<file path="config.mk">
export PLATFORM = asap7
export DESIGN_NAME = cs_wcs_seq_flat
export DESIGN_NICKNAME = d
export VERILOG_FILES = /design/src/rtl/cs_wcs_seq_if.sv /design/src/rtl/cs_wcs_seq.sv /design/src/flat_wrapper.sv
export SDC_FILE = /design/constraint.sdc
export NUM_CORES = 1
export LEC_CHECK = 0
export BUFFER_PORTS_ARGS = -buffer_cell BUFx2_ASAP7_75t_R
export CORE_AREA = 3 3 14.9 21
export CORNER = WC
export DETAILED_ROUTE_END_ITERATION = 8
export DIE_AREA = 0 0 17.9 24
export GPL_TIMING_DRIVEN = 0
export PLACE_DENSITY = 0.87
export SLEW_MARGIN = 15
export SYNTH_ARGS = -nofsm -noshare
export SYNTH_HDL_FRONTEND = slang
export SYNTH_SLANG_ARGS = --single-unit
</file>
<file path="constraint.sdc">
# times in ps, capacitances in fF
create_clock -name sysclk -period 586 [get_ports sysclk]
set_input_delay 117.2 -clock sysclk [delete_from_list [all_inputs] [get_ports sysclk]]
set_output_delay 117.2 -clock sysclk [all_outputs]
set_load 0.5 [all_outputs]
</file>
<file path="src/rtl/cs_wcs_seq_if.sv">
// Control-store sequencer bus: request/abort from the host side, word
// strobes and data toward the control store, readback and status back.
interface cs_wcs_seq_if;
   logic        START;
   logic        DIR;
   logic        ABORT;
   logic [63:0] MI_IN;
   logic [15:0] CS_DATA_IN;
   logic [15:0] CS_DATA_OUT;
   logic [63:0] MI_OUT;
   logic [1:0]  RF_1_0;
   logic        LCS_n;
   logic        WCS_n;
   logic        RWCS_n;
   logic        BUSY;
   logic        DONE;

   modport master (
      output START, DIR, ABORT, MI_IN, CS_DATA_IN,
      input  CS_DATA_OUT, MI_OUT, RF_1_0, LCS_n, WCS_n, RWCS_n, BUSY, DONE
   );

   modport slave (
      input  START, DIR, ABORT, MI_IN, CS_DATA_IN,
      output CS_DATA_OUT, MI_OUT, RF_1_0, LCS_n, WCS_n, RWCS_n, BUSY, DONE
   );
endinterface

</file>
<file path="src/rtl/cs_wcs_seq.sv">
// Writable-control-store sequencer: moves a 64-bit microinstruction to or
// from the store as four 16-bit words with SETUP/STROBE/HOLD timing.
module cs_wcs_seq #(
   parameter int SETUP_CYCLES  = 1,
   parameter int STROBE_CYCLES = 2
) (
   input  logic         sysclk,
   input  logic         sys_rst_n,
   cs_wcs_seq_if.slave  bus
);

   typedef enum logic [2:0] {S_IDLE, S_SETUP, S_STROBE, S_HOLD, S_FIN} state_t;

   localparam logic [3:0] SETUP_LD  = 4'(SETUP_CYCLES - 1);
   localparam logic [3:0] STROBE_LD = 4'(STROBE_CYCLES - 1);

   state_t      state_q, state_d;
   logic [3:0]  cnt_q, cnt_d;
   logic [1:0]  word_q, word_d;
   logic [63:0] mi_q, mi_d;
   logic        dir_q, dir_d;
   logic [63:0] mi_out_q, mi_out_d;
   logic [15:0] cs_data_out_q, cs_data_out_d;
   logic [1:0]  rf_1_0_q, rf_1_0_d;
   logic        lcs_n_q, lcs_n_d;
   logic        wcs_n_q, wcs_n_d;
   logic        rwcs_n_q, rwcs_n_d;
   logic        busy_q, busy_d;
   logic        done_q, done_d;
   logic        active;

   always_comb begin
      state_d  = state_q;
      cnt_d    = cnt_q;
      word_d   = word_q;
      mi_d     = mi_q;
      dir_d    = dir_q;
      mi_out_d = mi_out_q;
      case (state_q)
         S_IDLE: begin
            if (bus.START && !bus.ABORT) begin
               state_d = S_SETUP;
               cnt_d   = SETUP_LD;
               word_d  = 2'd0;
               mi_d    = bus.MI_IN;
               dir_d   = bus.DIR;
            end
         end
         S_SETUP: begin
            if (cnt_q == 4'd0) begin
               state_d = S_STROBE;
               cnt_d   = STROBE_LD;
            end else begin
               cnt_d = cnt_q - 4'd1;
            end
         end
         S_STROBE: begin
            if (cnt_q == 4'd0) begin
               state_d = S_HOLD;
               if (dir_q) mi_out_d[{word_q, 4'd0} +: 16] = bus.CS_DATA_IN;
            end else begin
               cnt_d = cnt_q - 4'd1;
            end
         end
         S_HOLD: begin
            if (word_q == 2'd3) begin
               state_d = S_FIN;
            end else begin
               state_d = S_SETUP;
               cnt_d   = SETUP_LD;
               word_d  = word_q + 2'd1;
            end
         end
         S_FIN:   state_d = S_IDLE;
         default: state_d = S_IDLE;
      endcase
      // Abort beats everything, including a capture on the final strobe cycle.
      if (bus.ABORT && state_q != S_IDLE) begin
         state_d  = S_IDLE;
         mi_out_d = mi_out_q;
      end
   end

   // Outputs are decoded from the next state so the registered pins line up
   // with the state they describe.
   always_comb begin
      active        = (state_d == S_SETUP) || (state_d == S_STROBE) || (state_d == S_HOLD);
      lcs_n_d       = !active;
      busy_d        = active;
      done_d        = (state_d == S_FIN);
      wcs_n_d       = !((state_d == S_STROBE) && !dir_d);
      rwcs_n_d      = !((state_d == S_STROBE) && dir_d);
      rf_1_0_d      = rf_1_0_q;
      cs_data_out_d = cs_data_out_q;
      if (active) begin
         rf_1_0_d      = word_d;
         cs_data_out_d = dir_d ? 16'd0 : mi_d[{word_d, 4'd0} +: 16];
      end
   end

   always_ff @(posedge sysclk) begin
      if (!sys_rst_n) begin
         state_q       <= S_IDLE;
         cnt_q         <= 4'd0;
         word_q        <= 2'd0;
         mi_q          <= 64'd0;
         dir_q         <= 1'b0;
         mi_out_q      <= 64'd0;
         cs_data_out_q <= 16'd0;
         rf_1_0_q      <= 2'd0;
         lcs_n_q       <= 1'b1;
         wcs_n_q       <= 1'b1;
         rwcs_n_q      <= 1'b1;
         busy_q        <= 1'b0;
         done_q        <= 1'b0;
      end else begin
         state_q       <= state_d;
         cnt_q         <= cnt_d;
         word_q        <= word_d;
         mi_q          <= mi_d;
         dir_q         <= dir_d;
         mi_out_q      <= mi_out_d;
         cs_data_out_q <= cs_data_out_d;
         rf_1_0_q      <= rf_1_0_d;
         lcs_n_q       <= lcs_n_d;
         wcs_n_q       <= wcs_n_d;
         rwcs_n_q      <= rwcs_n_d;
         busy_q        <= busy_d;
         done_q        <= done_d;
      end
   end

   assign bus.CS_DATA_OUT = cs_data_out_q;
   assign bus.MI_OUT      = mi_out_q;
   assign bus.RF_1_0      = rf_1_0_q;
   assign bus.LCS_n       = lcs_n_q;
   assign bus.WCS_n       = wcs_n_q;
   assign bus.RWCS_n      = rwcs_n_q;
   assign bus.BUSY        = busy_q;
   assign bus.DONE        = done_q;

endmodule

</file>
<file path="src/flat_wrapper.sv">
// flat-port wrapper written by rule: the top's interface ports become plain ports
module cs_wcs_seq_flat 
#(
   parameter int SETUP_CYCLES  = 1,
   parameter int STROBE_CYCLES = 2
)
  (sysclk, sys_rst_n, bus_START, bus_DIR, bus_ABORT, bus_MI_IN, bus_CS_DATA_IN, bus_CS_DATA_OUT, bus_MI_OUT, bus_RF_1_0, bus_LCS_n, bus_WCS_n, bus_RWCS_n, bus_BUSY, bus_DONE);
  cs_wcs_seq_if bus_i ();
  input  logic sysclk;
  input  logic sys_rst_n;
  input wire logic [$bits(bus_i.START)-1:0] bus_START;
  input wire logic [$bits(bus_i.DIR)-1:0] bus_DIR;
  input wire logic [$bits(bus_i.ABORT)-1:0] bus_ABORT;
  input wire logic [$bits(bus_i.MI_IN)-1:0] bus_MI_IN;
  input wire logic [$bits(bus_i.CS_DATA_IN)-1:0] bus_CS_DATA_IN;
  output wire logic [$bits(bus_i.CS_DATA_OUT)-1:0] bus_CS_DATA_OUT;
  output wire logic [$bits(bus_i.MI_OUT)-1:0] bus_MI_OUT;
  output wire logic [$bits(bus_i.RF_1_0)-1:0] bus_RF_1_0;
  output wire logic [$bits(bus_i.LCS_n)-1:0] bus_LCS_n;
  output wire logic [$bits(bus_i.WCS_n)-1:0] bus_WCS_n;
  output wire logic [$bits(bus_i.RWCS_n)-1:0] bus_RWCS_n;
  output wire logic [$bits(bus_i.BUSY)-1:0] bus_BUSY;
  output wire logic [$bits(bus_i.DONE)-1:0] bus_DONE;
  assign bus_i.START = bus_START;
  assign bus_i.DIR = bus_DIR;
  assign bus_i.ABORT = bus_ABORT;
  assign bus_i.MI_IN = bus_MI_IN;
  assign bus_i.CS_DATA_IN = bus_CS_DATA_IN;
  assign bus_CS_DATA_OUT = bus_i.CS_DATA_OUT;
  assign bus_MI_OUT = bus_i.MI_OUT;
  assign bus_RF_1_0 = bus_i.RF_1_0;
  assign bus_LCS_n = bus_i.LCS_n;
  assign bus_WCS_n = bus_i.WCS_n;
  assign bus_RWCS_n = bus_i.RWCS_n;
  assign bus_BUSY = bus_i.BUSY;
  assign bus_DONE = bus_i.DONE;
  cs_wcs_seq #(.SETUP_CYCLES(SETUP_CYCLES), .STROBE_CYCLES(STROBE_CYCLES)) u_core (.sysclk(sysclk), .sys_rst_n(sys_rst_n), .bus(bus_i));
endmodule
</file>
# --- Word level (Yosys, flattened, before mapping) ---
# Index checks and enable logic that the tools add are counted.
word_totals:
  regBits: 161
  input_bits: 85
  output_inout_bits: 87
op_classes:
  addsub: 3
  n_eq_ne: 11
  n_shift: 3
  n_mux: 20
  bitwise: 1
  n_reduce_logical: 17
op_table:
  columns: ["cell", "count"]
  rows:
  - ["$mux 64", 2]
  - ["$bwmux 64", 1]
  - ["$shift 16x8->64 const A", 1]
  - ["$shiftx 16x8->64", 1]
  - ["$shiftx 64x7->16", 1]
  - ["$mux 16", 1]
  - ["$mux 4", 4]
  - ["$pmux 4 s4", 1]
  - ["$mux 3", 5]
  - ["$eq 3x2->1 const B", 4]
  - ["$pmux 3 s4", 1]
  - ["$neg 6->8", 1]
  - ["$reduce_and 4->1", 2]
  - ["$eq 3x1->1 const B", 2]
  - ["$logic_not 1->1", 5]
  - ["$logic_and 1x1->1", 4]
  - ["$logic_not 4->1", 1]
  - ["$mux 2", 2]
  - ["$ne 2x2->1 const B", 2]
  - ["$pmux 2 s2", 1]
  - ["$reduce_bool 4->1", 1]
  - ["$sub 4x1->4 const B", 1]
  - ["$eq 3x3->1 const B", 1]
  - ["$logic_not 3->1", 1]
  - ["other kinds (7)", 9]

# --- Logic depth before layout (Yosys ltp) ---
# Gate-level depths: netlist of the first run.
logic_depth:
  ltp_word: 9
  mapped_depth: 11

# --- Least setup slack after synthesis of the first run ---
# No wires, ideal clock.
synth_path:
  kind: "reg-to-reg"
  start: "reg u_core.state_q[2]"
  end: "reg u_core.cs_data_out_q[12], in the netlist u_core.bus.CS_DATA_OUT[12]"
  setup_ps: 27.3
  arrival_ps: 457.4
  required_ps: 558.7
  setup_slack_ps: 101.3
  path_stages_with_launch: 11
  cell_sequence: "DFFHQNx1 > NAND3x2 > OR3x1 > BUFx6f > AO22x2 > BUFx6f > BUFx3 > AOI211x1 > AO32x1 > AO32x1 > BUFx3"
synth_between:
  elab_chain_cells: 6
  elab_cells_between_ends: 21
  classes_between: "eq/ne: 6; shift: 1; mux: 9; reduce/logical: 5"
synth_lines:
  columns: ["item", "line", "source"]
  rows:
  - ["from (decl)", "cs_wcs_seq.sv:17", "state_t state_q, state_d;"]
  - ["from (signal assigned)", "cs_wcs_seq.sv:117", "state_q <= state_d;"]
  - ["parallel branches: the longest is 6 deep, another holds $shiftx 64x7->16", null, null]
  - ["to (signal assigned)", "cs_wcs_seq.sv:123", "cs_data_out_q <= cs_data_out_d;"]
  - ["to (decl)", "cs_wcs_seq.sv:23", "logic [15:0] cs_data_out_q, cs_data_out_d;"]
# Several ways; the timed one is not identified.
# A chain may end at the register's enable or synchronous reset.

# --- Final worst setup path of the first run ---
# Same ends and word-level chain as after synthesis.

==> tab_implementation.tex, run 1 <==
\begin{tabular}{lr}
\hline
Metric & Value \\
\hline
\multicolumn{2}{l}{\textbf{Layout}} \\
Antenna Cells & 0 \\
Layout Utilization & 0.681 \\
Highest-count cells in the layout ignoring fill and taps & BUFx2 (334), DFFHQNx1 (160), INVx1 (128), NAND2x1 (102), OA211x2 (96) \\
Area growth, synth to finish & 19.1\% \\
\# nets final & 1233 \\
Multi-input gate area & 51.2 um\^{}2 \\
FILL cells & 1083 \\
Storage element area & 46.7 um\^{}2 \\
Most common cell after layout, fill and taps aside & BUFx2 \\
Proportion of layout cells with a drive suffix above 1 & 0.469 \\
\multicolumn{2}{l}{\textbf{Clock network}} \\
Number of buffers on the longest clock path & 2 \\
TritonCTS clock tree & built \\
TritonCTS Sinks & 160 \\
Post-cts resize count & 0 \\
Clock Root Buffer & BUFx4 \\
Hold\_buf cts & 0 \\
Deepest level of the CTS H-tree & 4 \\
Total CTS buffers & 17 \\
Later-pin clock latency in the skew report & 129 ps \\
Clock slew at reported path FFs & 24 ps \\
Buffers inserted during post-CTS setup optimization & 0 \\
\multicolumn{2}{l}{\textbf{STA}} \\
Min setup slack post-route & 48.5 ps \\
Final cycle utilization of the critical path & 0.917 \\
Rel. slew slack & 0.619 \\
Total setup violations reported at the end of the flow & 0 \\
Hold slack & 26.7 ps \\
Final hold violation count & 0 \\
Transition time of the tightest slew-check pin & 122 ps \\
Minimum period implied by the final worst setup slack & 538 ps \\
Worst clock skew & 7.70 ps \\
Setup TNS & 0 ps \\
Unrepaired setup endpoints after global routing & false \\
Max-slew violation count & 0 \\
Timing-limited maximum frequency & 1860 MHz \\
\multicolumn{2}{l}{\textbf{Drt}} \\
Remaining DRCs & 0 \\
Remaining number of nets flagged by the antenna check after routing & 0 \\
First-pass DRT Iterations & 6 \\
Final routed wirelength across all metal layers & 3.17 mm \\
Routed vias & 9220 \\
DRT iter0 DRCs & 219 \\
Routed wire length on M3 & 1.55 mm \\
Via density per instance & 7.15 \\
Mean routed wirelength per cell & 2.46 um \\
Total length of routed M4 wires & 481 um \\
M2 WL & 986 um \\
\multicolumn{2}{l}{\textbf{Logic synthesis}} \\
Number of different library cells in the post-synthesis netlist & 34 \\
Average size of a mapped cell & 0.124 um\^{}2 \\
Total standard cell area after synthesis & 119 um\^{}2 \\
Synth Warn \# & 1 \\
Syn\_nets & 1043 \\
Share of synthesized area occupied by flip-flops and latches & 0.394 \\
Fraction of synthesis flops using an asynchronous set or reset pin & 0 \\
Predominant post-synthesis flop cell & DFFHQNx1 \\
Register bit total from synthesis & 160 \\
Post-synthesis cell count & 958 \\
\multicolumn{2}{l}{\textbf{Hold path}} \\
Hold wc startpoint & bus\_MI\_IN[14] \\
Worst Hold Endpoint & u\_core.mi\_q[14]\$\_SDFF\_PN0\_ \\
Worst hold path class & primary input to flop \\
Hold Path Stages & 3 \\
\multicolumn{2}{l}{\textbf{Run status}} \\
Outcome & finished clean \\
\multicolumn{2}{l}{\textbf{Floorplanning}} \\
Starting Density & 0.571 \\
Boundary Pins & 172 \\
Core Footprint & 208 um\^{}2 \\
Die ar. & 430 um\^{}2 \\
Number of rows in the core area & 65 \\
Die width & 17.9 um \\
Die Span Y & 24 um \\
\multicolumn{2}{l}{\textbf{Worst setup path}} \\
Worst stage delay on the critical path & 127 ps \\
Worst reg2reg path endpoint & u\_core.bus.CS\_DATA\_OUT[12]\$\_SDFFE\_PN0P\_ \\
Worst reg-to-reg path cell count & 8 \\
Critical Setup Path Class & flop to flop \\
Sequence of cells on the critical path & INVx3 > OR4x1 > BUFx3 > BUFx2 > AO221x1 > AO32x1 > AO32x1 > BUFx3 \\
Library cell contributing the largest single delay on the critical path & DFFHQNx1 \\
Critical path startpoint category & flop \\
Worst-case register-to-register setup slack & 48 ps \\
Required time worst endpoint & 707 ps \\
Arrival @ worst endpoint & 659 ps \\
Peak fanout along the critical path & 10 \\
Critical Path Sink Type & flop \\
Crit Reg-Reg Startpoint & u\_core.state\_q[2]\$\_SDFF\_PN0\_ \\
\multicolumn{2}{l}{\textbf{Power}} \\
Final Total Pwr & 0.000794 W \\
Gate power share & 0.279 \\
Internal Dissipation & 0.000570 W \\
Power per Cell Area & 5620 nW/um\^{}2 \\
Fraction of power consumed by sequential logic & 0.395 \\
Leak Pwr & 2090 nW \\
Clock Power Share & 0.326 \\
Net switching power & 0.000221 W \\
VDD IR-drop max & 0.00232 V \\
Net Sw Frac & 0.278 \\
\multicolumn{2}{l}{\textbf{GRT}} \\
Global route total overflow & 0 \\
Total Routing Usage GR & 0.0875 \\
Wire length of the first global-routing pass & 4.72 mm \\
Number of global-route vias before repair & 8547 \\
Pin count of the biggest net entering global routing & 17 \\
\multicolumn{2}{l}{\textbf{Place}} \\
DPL Wire Length & 2.52 mm \\
Number of port buffers & 171 \\
Worst slack, placed & 61.4 ps \\
Final estimated routing congestion in global placement & 0.572 \\
\multicolumn{2}{l}{\textbf{Run}} \\
Max-cap violations & 0 \\
\hline
\end{tabular}
==> sequential cells by signal, indices dropped and copies added, names as in the netlist <==
register                count
u_core.bus.MI_OUT          64
u_core.mi_q                64
u_core.bus.CS_DATA_OUT     16
u_core.cnt_q                4
u_core.state_q              3
u_core.bus.RF_1_0           2
u_core.word_q               2
u_core.bus.BUSY             1
u_core.bus.LCS_n            1
u_core.bus.RWCS_n           1
u_core.bus.WCS_n            1
u_core.dir_q                1
==> synth_stat cells (3+ instances only) <==
master | count | area, um^2
AND3x1 | 6 | 0.525
NOR2x1 | 34 | 2.97
BUFx6f | 7 | 1.02
AND2x2 | 39 | 3.41
DFFHQNx1 | 160 | 46.7
AO32x1 | 32 | 3.73
AO21x1 | 36 | 3.15
OR5x1 | 4 | 0.467
BUFx3 | 16 | 1.40
AOI21x1 | 21 | 2.45
AO221x1 | 32 | 4.67
NAND2x1 | 102 | 8.92
OA211x2 | 96 | 11.2
INVx1 | 128 | 5.60
OR4x1 | 3 | 0.306
BUFx2 | 163 | 11.9
OR3x1 | 3 | 0.262
AOI211x1 | 16 | 2.80
AND4x1 | 37 | 3.78
OA21x2 | 6 | 0.612
==> worst max path at each step <==
stage,start,end,slack (ps),cells past startpoint
5_1_grt,u_core.state_q[2]$_SDFF_PN0_,u_core.bus.CS_DATA_OUT[9]$_SDFFE_PN0P_,42,8
3_5_place_dp,bus_START,u_core.bus.CS_DATA_OUT[3]$_SDFFE_PN0P_,61,11
3_3_place_gp,bus_START,u_core.bus.CS_DATA_OUT[3]$_SDFFE_PN0P_,64,11
2_1_floorplan,u_core.state_q[2]$_SDFF_PN0_,u_core.bus.CS_DATA_OUT[12]$_SDFFE_PN0P_,101,10
6_report,u_core.state_q[2]$_SDFF_PN0_,u_core.bus.CS_DATA_OUT[12]$_SDFFE_PN0P_,48,8
4_1_cts,u_core.state_q[2]$_SDFF_PN0_,u_core.bus.CS_DATA_OUT[9]$_SDFFE_PN0P_,53,8
==> power by group through the flow <==
stage / Combinational (W) / Sequential, W / Clock [W]
global placement: 0.000216 / 0.000322 / 0
CTS: 0.000220 / 0.000314 / 0.000259
detailed placement: 0.000219 / 0.000322 / 0
floorplan: 0.000177 / 0.000321 / 0
global route: 0.000231 / 0.000315 / 0.000268
finish: 0.000221 / 0.000314 / 0.000258
==> cell type report <==
class | instances | area share
sequential | 160 | 0.330
timing repair buffer | 171 | 0.0883
tap | 130 | 0.0268
buffer | 190 | 0.107
clock inverter | 6 | 0.00712
clock buffer | 25 | 0.0385
multi-input combinational | 479 | 0.362
inverter | 129 | 0.0402
==> critical path: cells and delay by family (launching register included) <==
kind            cells  cell delay [ps]
compound gates      3              158
flops               1              127
buf+inv             4              172
simple gates        1               71
==> stage by stage <==
| stage | instances | area [um^2] |
|---|---|---|
| 6_report | 1290 | 141 |
| 5_1_grt | 1290 | 141 |
| 3_5_place_dp | 1259 | 135 |
| 4_1_cts | 1290 | 141 |
| 3_3_place_gp | 1259 | 135 |
| 2_1_floorplan | 958 | 119 |
==> cell families after synthesis <==
group                  synth area share
AND/OR/NAND/NOR                   0.183
AO/OA/AOI/OAI                     0.245
flip-flops                        0.394
buffers and inverters             0.175
XOR/XNOR                        0.00271
==> metal layers <==
layer  GRT usage  vias to the layer above  share of wire
M2         0.163                     4931           0.31
M3         0.180                      648           0.49
M6             0                        0              0
M5        0.0315                        0          0.046
M1             -                     3534              -
M4        0.0522                      107           0.15
M7             0                        -              0
Power figures use the tool's default switching activity.
==> run 2, diff against run 1 <==
- RECOVER_POWER: not set -> 25
==> tab_implementation.tex, run 2 (same netlist as run 1, synthesis figures left out) <==
\begin{tabular}{lr}
\hline
Metric & Value \\
\hline
\multicolumn{2}{l}{\textbf{Worst setup path}} \\
Critical Path Sink Type & flop \\
Critical Setup Path Class & flop to flop \\
Required time worst endpoint & 695 ps (-12 ps) \\
Library cell contributing the largest single delay on the critical path & DFFHQNx1 \\
Worst reg-to-reg path cell count & 10 (+2) \\
Top cell by count, worst path & BUFx2 \\
Peak fanout along the critical path & 10 (unchanged) \\
Critical path startpoint category & flop \\
Worst-case register-to-register setup slack & 45 ps (-4 ps) \\
Worst stage delay on the critical path & 75 ps (-52 ps) \\
Arrival @ worst endpoint & 650 ps (-9 ps) \\
Sequence of cells on the critical path & BUFx2 > INVx1 > OR3x1 > AND4x1 > OR3x1 > BUFx2 > NOR2x2 > BUFx2 > AO32x1 > BUFx3 \\
\multicolumn{2}{l}{\textbf{STA}} \\
Total setup violations reported at the end of the flow & 0 (unchanged) \\
Final cycle utilization of the critical path & 0.923 (+0.00605) \\
Minimum period implied by the final worst setup slack & 541 ps (+3.55 ps) \\
Rel. slew slack & 0.619 (about the same) \\
Setup TNS & 0 ps (unchanged) \\
Timing-limited maximum frequency & 1850 MHz (-0.66\%) \\
Max-slew violation count & 0 (unchanged) \\
Final hold violation count & 0 (unchanged) \\
Transition time of the tightest slew-check pin & 122 ps (-0.0588 ps) \\
Unrepaired setup endpoints after global routing & false \\
Worst clock skew & 7.44 ps (-0.258 ps) \\
\multicolumn{2}{l}{\textbf{Run}} \\
Max-cap violations & 0 (unchanged) \\
\multicolumn{2}{l}{\textbf{Power}} \\
Clock Power Share & 0.327 (about the same) \\
Fraction of power consumed by sequential logic & 0.396 (about the same) \\
VDD IR-drop max & 0.00231 V (-0.25\%) \\
Net switching power & 0.000221 W (about the same) \\
Final Total Pwr & 0.000792 W (-0.19\%) \\
Internal Dissipation & 0.000569 W (-0.24\%) \\
Leak Pwr & 2090 nW (-0.24\%) \\
Net Sw Frac & 0.279 (+0.000383) \\
Power per Cell Area & 5610 nW/um\^{}2 (about the same) \\
Gate power share & 0.278 (about the same) \\
\multicolumn{2}{l}{\textbf{Hold path}} \\
Hold Path Stages & 3 (unchanged) \\
Worst hold path class & primary input to flop \\
\multicolumn{2}{l}{\textbf{Layout}} \\
Antenna Cells & 0 (unchanged) \\
Proportion of layout cells with a drive suffix above 1 & 0.469 (unchanged) \\
Highest-count cells in the layout ignoring fill and taps & BUFx2 (336), DFFHQNx1 (160), INVx1 (128), NAND2x1 (102), OA211x2 (96) \\
FILL cells & 1083 (unchanged) \\
Area growth, synth to finish & 19.0\% \\
\# nets final & 1233 (unchanged) \\
Most common cell after layout, fill and taps aside & BUFx2 \\
\multicolumn{2}{l}{\textbf{Floorplanning}} \\
Starting Density & 0.571 (unchanged) \\
Die width & 17.9 um (unchanged) \\
Number of rows in the core area & 65 (unchanged) \\
Die Span Y & 24 um (unchanged) \\
Core Footprint & 208 um\^{}2 (unchanged) \\
Boundary Pins & 172 (unchanged) \\
Die ar. & 430 um\^{}2 (unchanged) \\
\multicolumn{2}{l}{\textbf{Clock network}} \\
Hold\_buf cts & 0 (unchanged) \\
Clock Root Buffer & BUFx4 \\
Number of buffers on the longest clock path & 2 (unchanged) \\
Total CTS buffers & 17 (unchanged) \\
Clock slew at reported path FFs & 24 ps (about the same) \\
TritonCTS clock tree & built \\
Buffers inserted during post-CTS setup optimization & 0 (unchanged) \\
TritonCTS Sinks & 160 (unchanged) \\
Later-pin clock latency in the skew report & 128 ps (about the same) \\
Deepest level of the CTS H-tree & 4 (unchanged) \\
Post-cts resize count & 0 (unchanged) \\
\multicolumn{2}{l}{\textbf{Place}} \\
DPL Wire Length & 2.52 mm (unchanged) \\
Number of port buffers & 171 (unchanged) \\
Final estimated routing congestion in global placement & 0.572 (unchanged) \\
\multicolumn{2}{l}{\textbf{Drt}} \\
First-pass DRT Iterations & 4 (-2) \\
Remaining DRCs & 0 (unchanged) \\
Routed vias & 9252 (+0.35\%) \\
Via density per instance & 7.17 (+0.35\%) \\
Remaining number of nets flagged by the antenna check after routing & 0 (unchanged) \\
DRT iter0 DRCs & 238 (+8.7\%) \\
Mean routed wirelength per cell & 2.45 um (-0.22\%) \\
Final routed wirelength across all metal layers & 3.16 mm (-0.22\%) \\
\multicolumn{2}{l}{\textbf{Run status}} \\
Outcome & finished clean \\
\multicolumn{2}{l}{\textbf{GRT}} \\
Number of global-route vias before repair & 8547 (unchanged) \\
Wire length of the first global-routing pass & 4.72 mm (unchanged) \\
Total Routing Usage GR & 0.0875 (unchanged) \\
Pin count of the biggest net entering global routing & 17 (unchanged) \\
Global route total overflow & 0 (unchanged) \\
\hline
\end{tabular}
## run 2: worst max-delay path: cells and delay by family (launching register included)
| family | cells | cell delay (ps) |
|---|---|---|
| AOI/OAI and AO/OA | 1 | 47 |
| buffers and inverters | 5 | 223 |
| DFF | 1 | 75 |
| and+or+nand+nor | 4 | 174 |
## run 2: per-layer routing
layer  track usage  up-vias  routed length (um)
M4          0.0522      117                 491
M2           0.163     4905                 972
M1               -     3534                   -
M3           0.180      696                1550
M5          0.0315        0                 150
M7               0        -                   0
M6               0        0                   0
## run 2: power by group through the flow
stage	Sequential, W	Clock, W	Combinational [W]
6_report	0.000314	0.000259	0.000220
5_1_grt	0.000315	0.000268	0.000230
4_1_cts	0.000314	0.000259	0.000220
3_5_place_dp	0.000322	0	0.000219
3_3_place_gp	0.000322	0	0.000216
2_1_floorplan	0.000321	0	0.000177
## run 2: final timing paths
path | endpoint | start
worst min-delay path | u_core.mi_q[14]$_SDFF_PN0_ | bus_MI_IN[14]
worst max register to register | u_core.bus.CS_DATA_OUT[9]$_SDFFE_PN0P_ | u_core.state_q[1]$_SDFF_PN0_
worst min register to register | u_core.bus.RF_1_0[0]$_SDFFE_PN0P_ | u_core.bus.RF_1_0[0]$_SDFFE_PN0P_
worst max-delay path | u_core.bus.CS_DATA_OUT[9]$_SDFFE_PN0P_ | u_core.state_q[1]$_SDFF_PN0_
## run 2: final cells by class
class                      count  area [um^2]  area share
buffer                       190         14.9       0.106
clock buffer                  25         5.44      0.0385
tap                          130         3.79      0.0269
timing repair buffer         171         12.5      0.0883
sequential                   160         46.7       0.331
inverter                     129         5.67      0.0402
multi-input combinational    479         51.2       0.363
clock inverter                 6         1.01     0.00713
## run 2: metrics by stage
stage	setup slack, ps	hold slack (ps)	utilization	cells	area, um^2
after floorplan	101	93.8	-	958	119
after detailed placement	61.4	95.8	0.650	1259	135
final	44.9	26.1	0.680	1290	141
after global routing	30.6	21.3	0.680	1290	141
after CTS	53.2	23.7	0.681	1290	141
after global placement	63.9	94.8	0.650	1259	135
==> run 3, diff against run 2 <==
- PLACE_DENSITY: 0.87 -> 0.82
- SLEW_MARGIN: 15 -> 0
- TNS_END_PERCENT: not set -> 5
==> tab_implementation.tex, run 3 (same netlist as run 1, synthesis figures left out) <==
\begin{tabular}{lr}
\hline
Metric & Value \\
\hline
\multicolumn{2}{l}{\textbf{Clock network}} \\
Clock slew at reported path FFs & 24 ps (about the same) \\
Hold\_buf cts & 0 (unchanged) \\
Clock Root Buffer & BUFx4 \\
Number of buffers on the longest clock path & 2 (unchanged) \\
Total CTS buffers & 17 (unchanged) \\
TritonCTS Sinks & 160 (unchanged) \\
Later-pin clock latency in the skew report & 128 ps (about the same) \\
Post-cts resize count & 0 (unchanged) \\
Buffers inserted during post-CTS setup optimization & 0 (unchanged) \\
Deepest level of the CTS H-tree & 4 (unchanged) \\
TritonCTS clock tree & built \\
\multicolumn{2}{l}{\textbf{Place}} \\
Number of port buffers & 171 (unchanged) \\
DPL Wire Length & 2.51 mm (-0.39\%) \\
Final estimated routing congestion in global placement & 0.572 (about the same) \\
Placed cell count & 1259 (unchanged) \\
\multicolumn{2}{l}{\textbf{Power}} \\
Power per Cell Area & 5370 nW/um\^{}2 (-4.3\%) \\
Leak Pwr & 2060 nW (-1.2\%) \\
VDD IR-drop max & 0.00224 V (-3.4\%) \\
\multicolumn{2}{l}{\textbf{Hold path}} \\
Hold Path Stages & 3 (unchanged) \\
Worst Hold Endpoint & u\_core.mi\_q[14]\$\_SDFF\_PN0\_ \\
Worst hold path class & primary input to flop \\
Hold wc startpoint & bus\_MI\_IN[14] \\
\multicolumn{2}{l}{\textbf{Drt}} \\
Routed vias & 8994 (-2.8\%) \\
Routed wire length on M3 & 1.51 mm (-2.6\%) \\
Mean routed wirelength per cell & 2.42 um (-1.1\%) \\
Total length of routed M4 wires & 466 um (-5.1\%) \\
Via density per instance & 6.97 (-2.8\%) \\
First-pass DRT Iterations & 5 (+1) \\
Remaining DRCs & 0 (unchanged) \\
Remaining number of nets flagged by the antenna check after routing & 0 (unchanged) \\
DRT iter0 DRCs & 244 (+2.5\%) \\
M2 WL & 993 um (+2.2\%) \\
Final routed wirelength across all metal layers & 3.13 mm (-1.1\%) \\
\multicolumn{2}{l}{\textbf{Layout}} \\
\# nets final & 1233 (unchanged) \\
FILL cells & 1137 (+5.0\%) \\
Multi-input gate area & 51.2 um\^{}2 (unchanged) \\
Proportion of layout cells with a drive suffix above 1 & 0.469 (unchanged) \\
Antenna Cells & 0 (unchanged) \\
Storage element area & 46.7 um\^{}2 (unchanged) \\
Non-filler cells in the finished layout & 1290 (unchanged) \\
Most common cell after layout, fill and taps aside & BUFx2 \\
Area growth, synth to finish & 18.3\% \\
Highest-count cells in the layout ignoring fill and taps & BUFx2 (337), DFFHQNx1 (160), INVx1 (128), NAND2x1 (102), OA211x2 (96) \\
\multicolumn{2}{l}{\textbf{STA}} \\
Rel. slew slack & 0.617 (-0.00213) \\
Final cycle utilization of the critical path & 0.923 (about the same) \\
Final hold violation count & 0 (unchanged) \\
Timing-limited maximum frequency & 1850 MHz (about the same) \\
Setup TNS & 0 ps (unchanged) \\
Max-slew violation count & 0 (unchanged) \\
Total setup violations reported at the end of the flow & 0 (unchanged) \\
Minimum period implied by the final worst setup slack & 541 ps (-0.456 ps) \\
Worst clock skew & 8.43 ps (+0.990 ps) \\
Transition time of the tightest slew-check pin & 123 ps (+0.683 ps) \\
Unrepaired setup endpoints after global routing & false \\
\multicolumn{2}{l}{\textbf{GRT}} \\
Pin count of the biggest net entering global routing & 17 (unchanged) \\
Fraction of M4 tracks used by global routing & 0.0496 (-0.00254) \\
Number of global-route vias before repair & 8260 (-3.4\%) \\
GRT Max-Usage Layer & M3 \\
Routing usage on M3 & 0.176 (-0.00367) \\
Global route total overflow & 0 (unchanged) \\
Total Routing Usage GR & 0.0863 (-0.00112) \\
Wire length of the first global-routing pass & 4.65 mm (-1.3\%) \\
M2 track utilization from global routing & 0.164 (+0.00105) \\
\multicolumn{2}{l}{\textbf{Worst setup path}} \\
Required time worst endpoint & 693 ps (-2 ps) \\
Worst-case register-to-register setup slack & 45 ps (about the same) \\
Worst reg-to-reg path cell count & 10 (unchanged) \\
Crit Reg-Reg Startpoint & u\_core.state\_q[1]\$\_SDFF\_PN0\_ \\
Critical Setup Path Class & flop to flop \\
Critical Path Sink Type & flop \\
Arrival @ worst endpoint & 648 ps (-2 ps) \\
Peak fanout along the critical path & 10 (unchanged) \\
Critical path startpoint category & flop \\
Worst reg2reg path endpoint & u\_core.bus.CS\_DATA\_OUT[10]\$\_SDFFE\_PN0P\_ \\
\multicolumn{2}{l}{\textbf{Floorplanning}} \\
Die width & 17.9 um (unchanged) \\
Die ar. & 430 um\^{}2 (unchanged) \\
Core Footprint & 208 um\^{}2 (unchanged) \\
Die Span Y & 24 um (unchanged) \\
Number of rows in the core area & 65 (unchanged) \\
Boundary Pins & 172 (unchanged) \\
Starting Density & 0.571 (unchanged) \\
\multicolumn{2}{l}{\textbf{Run status}} \\
Outcome & finished clean \\
\multicolumn{2}{l}{\textbf{Run}} \\
Max-cap violations & 0 (unchanged) \\
\hline
\end{tabular}
run 3: worst max-delay path, cell delays in order (launching register included):
cell	delay, ps
DFFHQNx1	74
BUFx2	55
INVx1	47
OR3x1	60
AND4x1	34
OR3x1	45
BUFx2	42
NOR2x2	32
BUFx2	54
AO32x1	47
BUFx3	26
run 3: how the worst max path moves through the flow:
stage          slack [ps]  cells past startpoint                                      end                          from
2_1_floorplan         101                     10  u_core.bus.CS_DATA_OUT[12]$_SDFFE_PN0P_  u_core.state_q[2]$_SDFF_PN0_
3_3_place_gp           64                      8   u_core.bus.CS_DATA_OUT[8]$_SDFFE_PN0P_  u_core.state_q[2]$_SDFF_PN0_
3_5_place_dp           62                      8  u_core.bus.CS_DATA_OUT[10]$_SDFFE_PN0P_  u_core.state_q[2]$_SDFF_PN0_
4_1_cts                50                      8  u_core.bus.CS_DATA_OUT[10]$_SDFFE_PN0P_  u_core.state_q[2]$_SDFF_PN0_
5_1_grt                32                     10  u_core.bus.CS_DATA_OUT[10]$_SDFFE_PN0P_  u_core.state_q[1]$_SDFF_PN0_
6_report               45                     10  u_core.bus.CS_DATA_OUT[10]$_SDFFE_PN0P_  u_core.state_q[1]$_SDFF_PN0_
run 3: layout make-up:
class                           count  share of cell area
Buffer                            190               0.106
Timing Repair Buffer              171              0.0889
Multi-Input combinational cell    479               0.365
Tap cell                          130              0.0270
Clock inverter                      9              0.0104
Clock buffer                       22              0.0297
Inverter                          129              0.0404
Sequential cell                   160               0.333
run 3: power by group:
part	internal [W]	switching [W]	total, W	leakage (nW)
clock network	0.000121	0.000100	0.000222	98.6
logic	0.000112	0.000105	0.000219	1550
registers	0.000299	0.0000134	0.000313	417
total	0.000533	0.000219	0.000753	2060
run 3: metal layers:
layer,vias up,part of all wire
M1,3534,-
M2,4713,0.32
M3,638,0.48
M4,105,0.15
M5,4,0.051
M6,0,0
M7,-,0
run 3: stage by stage:
stage / instance area [um^2] / setup WS [ps] / hold slack [ps] / util / total power [W]
floorplan: 119 / 101 / 93.8 / - / 0.000497
global placement: 135 / 63.5 / 96.1 / 0.650 / 0.000539
detailed placement: 135 / 61.6 / 96.7 / 0.650 / 0.000540
CTS: 140 / 50.2 / 24.1 / 0.677 / 0.000756
global route: 140 / 31.9 / 21.6 / 0.676 / 0.000775
finish: 140 / 45.4 / 26.3 / 0.676 / 0.000753
